### config.mk
export PLATFORM = ihp-sg13g2
export DESIGN_NAME = vga_timing_monitor
export DESIGN_NICKNAME = d
export VERILOG_FILES = /design/src/rtl/vga_timing_monitor.sv
export SDC_FILE = /design/constraint.sdc
export NUM_CORES = 1
export LEC_CHECK = 0
export BUFFER_PORTS_ARGS = -buffer_cell sg13g2_buf_2
export CORE_UTILIZATION = 40
export CTS_BUF_LIST = sg13g2_buf_2 sg13g2_buf_4 sg13g2_buf_8
export CTS_CLUSTER_SIZE = 8
export DETAILED_ROUTE_END_ITERATION = 8
export PLACE_DENSITY = 0.66
export REMOVE_ABC_BUFFERS = 1
export SETUP_SLACK_MARGIN = 0.02
export SYNTH_ARGS = -nofsm -noshare
export SYNTH_HDL_FRONTEND = slang
export SYNTH_SLANG_ARGS = --single-unit
### constraint.sdc
create_clock -name clk -period 1.7 [get_ports clk]
set_clock_uncertainty 0.2 [all_clocks]
set_input_delay 0.255 -clock clk [delete_from_list [all_inputs] [get_ports clk]]
set_output_delay 0.255 -clock clk [all_outputs]
set_load 0.03 [all_outputs]
### src/rtl/vga_timing_monitor.sv
// vga_timing_monitor: locks to vsync, checks line/frame periods, sync widths and blanking, counts frames.
// Latency: inputs registered once; flags and counters update one cycle after the edge is seen.
// Passive observer with no backpressure. Frame CRC-32 over active pixels only when VGA_MON_CRC_EN is defined.
module vga_timing_monitor #(
  parameter int H_TOTAL    = 1040,
  parameter int H_SYNC     = 120,
  parameter int H_BACK     = 64,
  parameter int H_ACTIVE   = 800,
  parameter int V_TOTAL    = 666,
  parameter int V_SYNC     = 6,
  parameter int V_BACK     = 23,
  parameter int V_ACTIVE   = 600,
  parameter bit SYNC_POL   = 1'b1,
  parameter int COLOR_BITS = 1
) (
  input  logic                  clk,
  input  logic                  n_rst_async,
  input  logic [COLOR_BITS-1:0] vga_r,
  input  logic [COLOR_BITS-1:0] vga_g,
  input  logic [COLOR_BITS-1:0] vga_b,
  input  logic                  vga_hsync,
  input  logic                  vga_vsync,
  output logic                  locked,
  output logic [31:0]           frame_count,
  output logic                  err_htiming,
  output logic                  err_vtiming,
  output logic                  err_blank,
  output logic [31:0]           frame_crc,
  output logic                  crc_valid
);

  localparam int          PW          = 3 * COLOR_BITS;
  localparam logic [15:0] H_LAST      = 16'(H_TOTAL - 1);
  localparam logic [15:0] H_SYNC_LAST = 16'(H_SYNC - 1);
  localparam logic [15:0] HA_LO       = 16'(H_SYNC + H_BACK);
  localparam logic [15:0] HA_HI       = 16'(H_SYNC + H_BACK + H_ACTIVE);
  localparam logic [11:0] V_LAST      = 12'(V_TOTAL - 1);
  localparam logic [11:0] V_SYNC_W    = 12'(V_SYNC);
  localparam logic [11:0] VA_LO       = 12'(V_SYNC + V_BACK);
  localparam logic [11:0] VA_HI       = 12'(V_SYNC + V_BACK + V_ACTIVE);

  typedef enum logic {SEEK, LOCKED} state_t;
  state_t state, state_nxt;

  logic [PW-1:0] pix_q;
  logic          hs_q, vs_q, hs_prev, vs_prev;
  logic          hs_rise, hs_fall, vs_rise, vs_fall;
  logic [15:0]   hcnt;
  logic [11:0]   vcnt;
  logic          hcnt_sat, vcnt_sat;
  logic          h_arm, v_arm, in_lock, in_active;
  logic          h_bad, v_bad, blank_bad;

  // Syncs are normalised to active-high at the input register.
  always_ff @(posedge clk or negedge n_rst_async) begin
    if (!n_rst_async) begin
      pix_q   <= '0;
      hs_q    <= 1'b0;
      vs_q    <= 1'b0;
      hs_prev <= 1'b0;
      vs_prev <= 1'b0;
    end else begin
      pix_q   <= {vga_r, vga_g, vga_b};
      hs_q    <= vga_hsync ^ ~SYNC_POL;
      vs_q    <= vga_vsync ^ ~SYNC_POL;
      hs_prev <= hs_q;
      vs_prev <= vs_q;
    end
  end

  assign hs_rise  = hs_q & ~hs_prev;
  assign hs_fall  = ~hs_q & hs_prev;
  assign vs_rise  = vs_q & ~vs_prev;
  assign vs_fall  = ~vs_q & vs_prev;
  assign hcnt_sat = &hcnt;
  assign vcnt_sat = &vcnt;
  assign in_lock  = (state == LOCKED);
  assign locked   = in_lock;

  always_ff @(posedge clk or negedge n_rst_async) begin
    if (!n_rst_async) state <= SEEK;
    else              state <= state_nxt;
  end

  always_comb begin
    state_nxt = state;
    case (state)
      SEEK:    if (vs_rise) state_nxt = LOCKED;
      default: state_nxt = LOCKED;
    endcase
  end

  // vsync restarts the line count even when hsync rises in the same cycle.
  always_ff @(posedge clk or negedge n_rst_async) begin
    if (!n_rst_async) begin
      hcnt <= '0;
      vcnt <= '0;
    end else begin
      if (hs_rise)        hcnt <= '0;
      else if (!hcnt_sat) hcnt <= hcnt + 16'd1;
      if (vs_rise)                   vcnt <= '0;
      else if (hs_rise && !vcnt_sat) vcnt <= vcnt + 12'd1;
    end
  end

  always_comb begin
    h_bad     = 1'b0;
    v_bad     = 1'b0;
    blank_bad = 1'b0;
    in_active = (hcnt >= HA_LO) && (hcnt < HA_HI) && (vcnt >= VA_LO) && (vcnt < VA_HI);
    if (in_lock && h_arm)
      h_bad = (hs_rise && hcnt != H_LAST) || (hs_fall && hcnt != H_SYNC_LAST) || hcnt_sat;
    if (in_lock && v_arm)
      v_bad = (vs_rise && vcnt != V_LAST) || (vs_fall && vcnt != V_SYNC_W) || vcnt_sat;
    if (v_arm && !in_active)
      blank_bad = |pix_q;
  end

  // First line and frame after lock are partial, so each check arms on its first edge in LOCKED.
  always_ff @(posedge clk or negedge n_rst_async) begin
    if (!n_rst_async) begin
      h_arm       <= 1'b0;
      v_arm       <= 1'b0;
      frame_count <= '0;
      err_htiming <= 1'b0;
      err_vtiming <= 1'b0;
      err_blank   <= 1'b0;
    end else begin
      if (in_lock && hs_rise) h_arm <= 1'b1;
      if (in_lock && vs_rise) begin
        v_arm       <= 1'b1;
        frame_count <= frame_count + 32'd1;
      end
      if (h_bad)     err_htiming <= 1'b1;
      if (v_bad)     err_vtiming <= 1'b1;
      if (blank_bad) err_blank   <= 1'b1;
    end
  end

`ifdef VGA_MON_CRC_EN
  function automatic logic [31:0] crc_step(input logic [31:0] c, input logic [PW-1:0] d);
    logic [31:0] r;
    r = c;
    for (int i = PW - 1; i >= 0; i--) begin
      if (r[31] ^ d[i]) r = {r[30:0], 1'b0} ^ 32'h04C1_1DB7;
      else              r = {r[30:0], 1'b0};
    end
    return r;
  endfunction

  logic [31:0] crc_acc;

  always_ff @(posedge clk or negedge n_rst_async) begin
    if (!n_rst_async) begin
      crc_acc   <= 32'hFFFF_FFFF;
      frame_crc <= '0;
      crc_valid <= 1'b0;
    end else begin
      crc_valid <= 1'b0;
      if (vs_rise) begin
        crc_acc <= 32'hFFFF_FFFF;
        if (v_arm) begin
          frame_crc <= ~crc_acc;
          crc_valid <= 1'b1;
        end
      end else if (in_active) begin
        crc_acc <= crc_step(crc_acc, pix_q);
      end
    end
  end
`else
  assign frame_crc = '0;
  assign crc_valid = 1'b0;
`endif

endmodule

==> results of run 1 <==
==> power groups by stage <==
stage	Sequential (µW)	Combinational (µW)	Clock, µW
global placement	2530	302	0
finish	2520	308	1180
floorplan	2580	132	0
global route	2530	340	1280
detailed placement	2540	297	0
CTS	2520	308	1200
==> timing repair <==
item,CTS,global route
endpoints found under the hold margin,9,0
hold buffers,6,0
setup endpoints to repair,0,2
gates resized for setup,0,0
==> synth_stat cells <==
cell type  count  area [µm²]
buf_4          2        29.0
and2_1        12         109
inv_1         21         114
nand4_1       21         229
or4_1          3        43.5
buf_1         40         290
a21oi_1       17         154
dfrbpq_1      73        3580
nand2b_1       6        54.4
mux2_1         2        36.3
tielo          1        7.26
or2_1          3        27.2
nor4_1        10         109
and4_1         4        58.1
a21o_1         1        12.7
nor3_1        10        90.7
nor3_2         1        16.3
o21ai_1        9        81.6
xnor2_1       27         392
xor2_1        20         290
a22oi_1        1        10.8
nor4_2         1        21.8
a221oi_1       2        29.0
or3_1          3        38.1
nor2b_1        5        45.4
and3_1         6        76.2
nand2_1       18         131
nand3b_1       1        12.7
nor2_1        37         269
nand3_1       19         172
==> routing by layer <==
| layer | wire length (µm) | track usage (%) | vias to the layer above |
|---|---|---|---|
| Metal3 | 4880 | 9.30 | 26 |
| Metal5 | 0 | 0 | - |
| Metal1 | - | - | 1449 |
| Metal2 | 6020 | 15.3 | 1226 |
| Metal4 | 123 | 0 | 0 |
==> state kept, by name, indices dropped and copies added (netlist names) <==
signal       count
frame_count     32
hcnt            16
vcnt            12
pix_q            3
err_blank        1
err_htiming      1
err_vtiming      1
h_arm            1
hs_prev          1
hs_q             1
locked           1
v_arm            1
vs_prev          1
vs_q             1
==> kinds of logic (layout without fill, tap and decap cells) <==
logic type,count (synthesis),in the layout,share of synthesized area [%]
other cells,1,33,0.111
xor+xnor,47,47,10.5
buf+inv,63,123,6.64
mux,2,2,0.556
compound gates,30,30,4.42
simple gates,160,160,23.0
flops,73,73,54.8
==> path summary, 6_finish.rpt <==
kind	endpoint	slack [ns]	cells after the start
setup / recovery	frame_count[25]	0.18	7
hold / removal	hs_prev	0.04	0
setup reg to reg	frame_count[25]	0.18	7
hold reg to reg	hs_prev	0.04	0
max in group asynchronous	vs_prev	0.52	4
min in group asynchronous	frame_count[8]	0.32	2
==> final cells by class <==
type	count	area, µm²	share of cell area, %
repair buffers	78	700	9.25
flip-flops and latches	73	3580	47.2
clock inverters	7	38.1	0.503
clock buffers	17	392	5.18
inverters	21	114	1.51
multi-input cells	239	2510	33.1
tie cells	33	240	3.16
==> per-stage QoR <==
stage          instances  hold slack [ns]  power, µW  area, µm²
6_report             468           0.0354       4000       7570
3_5_place_dp         438           0.0242       2840       7040
5_1_grt              468           0.0485       4160       7570
4_1_cts              468           0.0333       4030       7570
2_1_floorplan        366          0.00824       2710       6440
3_3_place_gp         438           0.0244       2830       7040
==> critical path, stage by stage (launching register included) <==
cell	delay [ns]
dfrbpq_1	0.22
nand4_1	0.16
nor4_1	0.17
nand4_1	0.16
buf_1	0.15
buf_1	0.11
nor3_1	0.11
xor2_1	0.12
==> results.py, run 1 <==
metrics = {
    "global_route": {
        "grt_overflow": 0,
        "grt_max_degree": 17,
        "antenna_found_initial": 0,
        "grt_pass1_vias": 2854,
        "grt_pass1_wl_um": 18000,
        "grt_use_total_pct": 5.98,
    },
    "power": {
        "seqPwrFrac_pct": 62.9,
        "swShare_pct": 18.5,
        "p_per_area_nw_per_um2": 529,
        "p_leak_uw": 0.556,
        "p_int_uw": 3270,
        "p_comb_share_pct": 7.7,
        "switchingPower_uw": 739,
        "p_clk_share_pct": 29.4,
        "ir_drop_mv": 5.92,
    },
    "cts": {
        "clock_sinks": 73,
        "cts_setup_buffers": 0,
        "htree_levels": 4,
        "clockBufferDepth": 2,
        "clk_pin_slew_ns": 0.03,
        "cts_tree": "done",
        "numCtsBuffers": 17,
        "cts_root_buf": "buf_4",
        "clock_latency_ns": 0.33,
    },
    "sta": {
        "fmax_ghz": 0.657,
        "rsz0062_at_grt": "false",
        "postLayoutSetupSlackWorst_ns": 0.177,
        "tightest_slew_ns": 0.296,
        "drv_fanout": 1,
        "fin_crit_sh_pct": 89.6,
        "slew_viol_final": 0,
        "hold_viol_final": 0,
        "final-setup-viol-count": 0,
        "tns_ns": 0,
        "post-route-min-period_ns": 1.52,
        "slew-limit-headroom_pct": 88.2,
    },
    "final_layout": {
        "syn_to_final_growth_pct": 16.0,
        "mostFrequentLayoutCell": "dfrbpq_1",
        "fin_nets": 470,
        "final_cell_mix": "73 x dfrbpq_1, 44 x buf_2, 37 x nor2_1",
        "fin_util_pct": 47.7,
        "drive_gt1_share_pct": 13.5,
        "fill_cells": 915,
        "n_antenna_cell": 0,
    },
    "detailed_routing": {
        "antenna_left": 0,
        "first_pass_iters": 4,
        "viasPerCell": 5.77,
        "wl_um": 11000,
        "detail_route.drc_violations": 0,
        "drtIter0Drc": 119,
        "wl_per_cell_um": 23.5,
        "vias": 2701,
    },
    "placement": {
        "place_congestion": 0.513,
        "numPortBuffers": 42,
        "dp_hpwl_um": 8530,
        "dp_slack_ns": 0.173,
    },
    "synthesis": {
        "synth-seq-cells": 73,
        "seq_area_frac_synth_pct": 54.8,
        "netlist_area_um2": 6530,
        "syn_inst": 376,
        "synth_cell_types": 30,
        "syn_area_per_cell_um2": 17.4,
        "yosys_warnings": 1,
    },
    "setup_path": {
        "crit_path_end_kind": "flip-flop",
        "critPathKind": "flip-flop to flip-flop",
        "arrival_ns": 1.53,
        "critPathLaunchType": "flip-flop",
        "critPathMaxFanout": 7,
        "reg2reg_from": "frame_count[15]",
        "worstSetupStartpoint": "frame_count[15]",
        "required_ns": 1.71,
    },
    "floorplan": {
        "die_x_um": 163,
        "core.rowCount": 33,
        "io_pins": 76,
        "chipHeight_um": 163,
        "tap_cells": 0,
        "die-area_um2": 26500,
        "design.core.area_um2": 15900,
        "start_util_pct": 41.1,
    },
    "status": {
        "failed_checks": "fanout limit",
        "status": "finished, violations left",
    },
    "min_path": {
        "min_from": "hs_q",
        "hp-class": "flip-flop to flip-flop",
    },
    "flow_run": {
        "cap_violations": 0,
    },
}
(Power assumes the default switching activity.)
==> inputs of run 2 (changes only) <==
- CAP_MARGIN: not set -> 30
- CELL_PAD_IN_SITES_DETAIL_PLACEMENT: not set -> 1
- CELL_PAD_IN_SITES_GLOBAL_PLACEMENT: not set -> 1
- PLACE_DENSITY: 0.66 -> 0.79
==> run 2 against run 1 <==
Compared with the run above:
- the run still ends with fanout limit unresolved
- cell count did not move
- count of clock-buffer cells in the layout is the same
- die area stayed put
- critical endpoint is now frame_count[27]
- largest power group unchanged
==> results.py, run 2 (synthesized netlist as in run 1, its figures left out) <==
metrics = {
    "status": {
        "status": "finished, violations left",
        "failed_checks": "fanout limit",
    },
    "setup_path": {
        "critPathMaxFanout": 8,
        "max_stage_delay_ns": 0.24,
        "reg2reg_slack_ns": 0.16,
        "critPathLaunchType": "flip-flop",
        "required_ns": 1.70,
        "reg2reg_from": "frame_count[0]",
        "r2r-end": "frame_count[27]",
        "worstPathCellList": "nand4_1 > nor3_2 > nand4_1 > buf_1 > buf_1 > nor3_1 > xnor2_1",
        "arrival_ns": 1.54,
        "worstSetupStartpoint": "frame_count[0]",
        "critPathKind": "flip-flop to flip-flop",
        "endpoint": "frame_count[27]",
        "reg2reg_depth": 7,
        "crit_path_end_kind": "flip-flop",
        "slowest_stage": "dfrbpq_1",
    },
    "placement": {
        "place_area_um2": 7040,
        "dp_cells": 438,
        "numPortBuffers": 42,
        "dp_hpwl_um": 9620,
        "place_congestion": 0.513,
    },
    "global_route": {
        "grt_max_degree": 17,
        "grt_pass1_wl_um": 19700,
        "grt_pass1_vias": 2950,
        "grt_use_total_pct": 6.54,
        "grt_overflow": 0,
        "antenna_found_initial": 0,
        "metal4_usage_pct": 0.0520,
        "busiest_layer": "Metal2",
        "metal2_usage_pct": 17.2,
        "grt_use_metal3_pct": 9.75,
    },
    "floorplan": {
        "start_util_pct": 41.1,
        "chipHeight_um": 163,
        "die_x_um": 163,
        "io_pins": 76,
        "design.core.area_um2": 15900,
        "core.rowCount": 33,
        "tap_cells": 0,
        "die-area_um2": 26500,
    },
    "cts": {
        "cts_root_buf": "buf_4",
        "clockBufferDepth": 2,
        "numCtsBuffers": 17,
        "clk_pin_slew_ns": 0.03,
        "clock_sinks": 73,
        "htree_levels": 4,
        "clock_latency_ns": 0.33,
        "cts_tree": "done",
    },
    "min_path": {
        "hold_path_depth": 0,
        "hp-class": "flip-flop to flip-flop",
    },
    "detailed_routing": {
        "vias": 2728,
        "wl_metal4_um": 109,
        "first_pass_iters": 4,
        "antenna_left": 0,
        "viasPerCell": 5.83,
        "drtIter0Drc": 120,
        "wl_metal3_um": 5070,
        "wl_um": 12300,
        "wl_metal2_um": 7120,
        "wl_per_cell_um": 26.3,
        "detail_route.drc_violations": 0,
    },
    "sta": {
        "hold_viol_final": 0,
        "final-setup-viol-count": 0,
        "drv_fanout": 1,
        "slew_viol_final": 0,
        "rsz0062_at_grt": "false",
        "fin_hold_ws_ns": 0.0299,
        "post-route-min-period_ns": 1.54,
        "tns_ns": 0,
        "tightest_slew_ns": 0.388,
        "fin_crit_sh_pct": 90.7,
        "slew-limit-headroom_pct": 84.5,
        "fmax_ghz": 0.648,
    },
    "flow_run": {
        "cap_violations": 0,
    },
    "final_layout": {
        "seq_area_um2": 3580,
        "largest_reg_flops": 32,
        "fin_nets": 470,
        "syn_to_final_growth_pct": 16.0,
        "regMostFlops": "frame_count",
        "largest_registers": "frame_count x32, hcnt x16, vcnt x12",
        "fin_cells": 468,
        "fill_cells": 1089,
        "final_cell_area_um2": 7570,
        "mostFrequentLayoutCell": "dfrbpq_1",
        "drive_gt1_share_pct": 13.7,
        "final_cell_mix": "73 x dfrbpq_1, 45 x buf_2, 37 x nor2_1",
        "n_antenna_cell": 0,
        "multi_input_area_um2": 2510,
    },
    "power": {
        "finalPower_uw": 4020,
        "ir_drop_mv": 6.67,
        "p_leak_uw": 0.509,
        "p_per_area_nw_per_um2": 531,
    },
}
-- run 2: how the worst min path moves through the flow --
stage,from,to
after floorplan,vs_q,vs_prev
after global placement,vs_q,vs_prev
after detailed placement,vs_q,vs_prev
after CTS,vs_q,vs_prev
after global routing,vs_q,vs_prev
final,vs_q,vs_prev
-- run 2: layout make-up --
class | count | area share, %
repair buffers | 78 | 9.27
clock buffers | 17 | 5.18
flip-flops and latches | 73 | 47.2
multi-input cells | 239 | 33.1
clock inverters | 7 | 0.503
inverters | 21 | 1.51
tie cells | 33 | 3.16
-- run 2: timing repair --
action / in CTS / in global routing
setup buffers: 0 / 0
setup endpoints to repair: 0 / 2
hold endpoints to repair: 6 / 0
gates resized for setup: 0 / 1
hold buffers: 6 / 0
-- run 2: per-layer routing --
layer / vias up / part of all wire, %
Metal5: - / 0
Metal3: 26 / 41
Metal2: 1253 / 58
Metal4: 2 / 0.89
Metal1: 1447 / -
-- run 2: where the power goes --
part	total, µW	internal (µW)	switching (µW)
sequential	2520	2440	78.4
clock	1190	721	465
combinational	316	104	211
-- run 2: worst max-delay path, delay by kind of cell, from the launching register on --
family	cells	cell delay, ns
xor gates and xnor gates	1	0.11
buffers and inverters	2	0.26
DFF	1	0.24
and+or+nand+nor	4	0.59
-- run 2: metrics by stage --
step / setup WS, ns / utilization, %
final: 0.157 / 47.7
after global routing: 0.0313 / 47.7
after CTS: 0.145 / 47.7
after detailed placement: 0.155 / 44.4
after global placement: 0.255 / 44.4
after floorplan: -0.0747 / -
==> inputs of run 3 (changes only) <==
--- a/config.mk
+++ b/config.mk
@@ -15,2 +15,3 @@
 export DETAILED_ROUTE_END_ITERATION = 8
+export GPL_TIMING_DRIVEN = 0
 export PLACE_DENSITY = 0.79
--- a/constraint.sdc
+++ b/constraint.sdc
@@ -4,2 +4,2 @@
 set_output_delay 0.255 -clock clk [all_outputs]
-set_load 0.03 [all_outputs]
+set_load 0.02 [all_outputs]
==> run 3 against run 2 <==
Compared with the run above:
- the flow still finishes with violations (fanout limit)
- hold slack improved by 0.0021 ns
- critical path depth increased by 1
- register-to-register slack got worse by 0.03 ns
==> results.py, run 3 (synthesized netlist as in run 1, its figures left out) <==
metrics = {
    "setup_path": {
        "critPathKind": "flip-flop to flip-flop",
        "arrival_ns": 1.58,
        "critPathLaunchType": "flip-flop",
        "critPathMaxFanout": 8,
        "required_ns": 1.71,
        "crit_path_end_kind": "flip-flop",
        "reg2reg_slack_ns": 0.13,
        "r2r-end": "frame_count[22]",
        "reg2reg_from": "locked",
        "reg2reg_depth": 8,
    },
    "cts": {
        "clock_sinks": 73,
        "clk_pin_slew_ns": 0.03,
        "cts_tree": "done",
        "clockBufferDepth": 2,
        "clock_latency_ns": 0.33,
        "htree_levels": 4,
        "numCtsBuffers": 17,
        "cts_root_buf": "buf_4",
    },
    "global_route": {
        "grt_pass1_vias": 3012,
        "antenna_found_initial": 0,
        "grt_overflow": 0,
        "grt_use_total_pct": 6.67,
        "grt_pass1_wl_um": 20100,
        "grt_max_degree": 17,
    },
    "floorplan": {
        "die_x_um": 163,
        "die-area_um2": 26500,
        "chipHeight_um": 163,
        "start_util_pct": 41.1,
        "io_pins": 76,
        "core.rowCount": 33,
        "design.core.area_um2": 15900,
        "tap_cells": 0,
    },
    "power": {
        "p_clk_share_pct": 29.8,
        "p_int_uw": 3260,
        "seqPwrFrac_pct": 63.4,
        "ir_drop_mv": 7.86,
        "swShare_pct": 18.0,
        "switchingPower_uw": 718,
        "p_per_area_nw_per_um2": 522,
        "p_leak_uw": 0.508,
        "finalPower_uw": 3980,
        "p_comb_share_pct": 6.8,
    },
    "sta": {
        "slew-limit-headroom_pct": 88.5,
        "drv_fanout": 1,
        "tightest_slew_ns": 0.290,
        "post-route-min-period_ns": 1.57,
        "final-setup-viol-count": 0,
        "hold_viol_final": 0,
        "fmax_ghz": 0.636,
        "fin_crit_sh_pct": 92.5,
        "tns_ns": 0,
        "slew_viol_final": 0,
        "rsz0062_at_grt": "true",
    },
    "final_layout": {
        "regMostFlops": "frame_count",
        "fin_nets": 469,
        "fin_cells": 467,
        "mostFrequentLayoutCell": "dfrbpq_1",
        "fill_cells": 1071,
        "n_antenna_cell": 0,
        "drive_gt1_share_pct": 15.2,
        "largest_registers": "frame_count x32, hcnt x16, vcnt x12",
        "largest_reg_flops": 32,
        "syn_to_final_growth_pct": 16.8,
        "final_cell_area_um2": 7620,
        "final_cell_mix": "72 x dfrbpq_1, 44 x buf_2, 37 x nor2_1",
    },
    "placement": {
        "place_congestion": 0.530,
        "dp_cells": 431,
        "dp_hpwl_um": 9360,
        "numPortBuffers": 42,
        "place_area_um2": 6990,
    },
    "detailed_routing": {
        "antenna_left": 0,
        "wl_um": 12600,
        "drtIter0Drc": 74,
        "detail_route.drc_violations": 0,
        "vias": 2761,
        "wl_per_cell_um": 26.9,
        "viasPerCell": 5.91,
        "first_pass_iters": 4,
    },
    "min_path": {
        "hp-class": "flip-flop to flip-flop",
        "min_from": "vs_q",
        "hold_end": "vs_prev",
        "hold_path_depth": 0,
    },
    "status": {
        "status": "finished, violations left",
        "failed_checks": "fanout limit",
    },
    "flow_run": {
        "cap_violations": 0,
    },
}
run 3: cell types whose count changed in the layout (fill, tap and decap cells not counted), moves of 2 or more:
cell	previous run	this run
nor4_2	1	3
buf_1	27	25
nor4_1	10	8
buf_4	1	3
nor3_1	10	8
nor3_2	1	3
run 3: timing repair:
item,CTS,global route
endpoints found under the hold margin,5,0
pin swaps,5,6
setup buffers,6,1
setup endpoints to repair,17,13
resized for setup,2,10
hold buffers,5,0
run 3: stage by stage:
| step | setup slack [ns] | util (%) | hold slack (ns) |
|---|---|---|---|
| after floorplan | -0.0348 | - | 0.00824 |
| after global routing | 0.00971 | 48.0 | 0.0419 |
| after global placement | -0.327 | 43.0 | 0.0218 |
| after detailed placement | -0.352 | 44.0 | 0.0257 |
| after CTS | 0.0329 | 47.6 | 0.0351 |
| final | 0.127 | 48.0 | 0.0320 |
run 3: layer usage:
layer | wire (µm) | up-vias | track usage [%]
Metal5 | 0 | - | 0
Metal4 | 60 | 0 | 0
Metal3 | 5340 | 20 | 10.2
Metal2 | 7150 | 1293 | 17.2
Metal1 | - | 1448 | -
run 3: worst max path at each step:
stage                  from              end  slack [ns]  cells after the start
CTS                 hcnt[1]         hcnt[14]        0.03                      6
detailed placement   locked  frame_count[22]       -0.35                      6
floorplan            locked  frame_count[31]       -0.03                      5
global route        hcnt[1]         hcnt[14]        0.01                      6
finish               locked  frame_count[22]        0.13                      8
global placement     locked  frame_count[31]       -0.33                      5
run 3: final cells by class:
type / instances / area (µm²) / share of cell area (%)
multi-input cells: 239 / 2550 / 33.4
flip-flops and latches: 73 / 3580 / 46.9
repair buffers: 77 / 715 / 9.38
inverters: 21 / 114 / 1.50
clock inverters: 7 / 38.1 / 0.500
clock buffers: 17 / 392 / 5.14
tie cells: 33 / 240 / 3.14
run 3: power by group through the flow:
stage	Clock (µW)	Combinational [µW]	Sequential, µW
after global routing	1270	296	2540
after global placement	0	240	2540
final	1190	270	2520
after detailed placement	0	258	2550
after floorplan	0	118	2560
after CTS	1200	270	2520
run 3: critical path: stages, from the launching register on:
cell	delay, ns
dfrbpq_2	0.20
buf_8	0.08
nand4_1	0.17
nor3_2	0.16
buf_2	0.12
nand4_1	0.12
buf_4	0.13
nor4_2	0.11
xor2_1	0.14
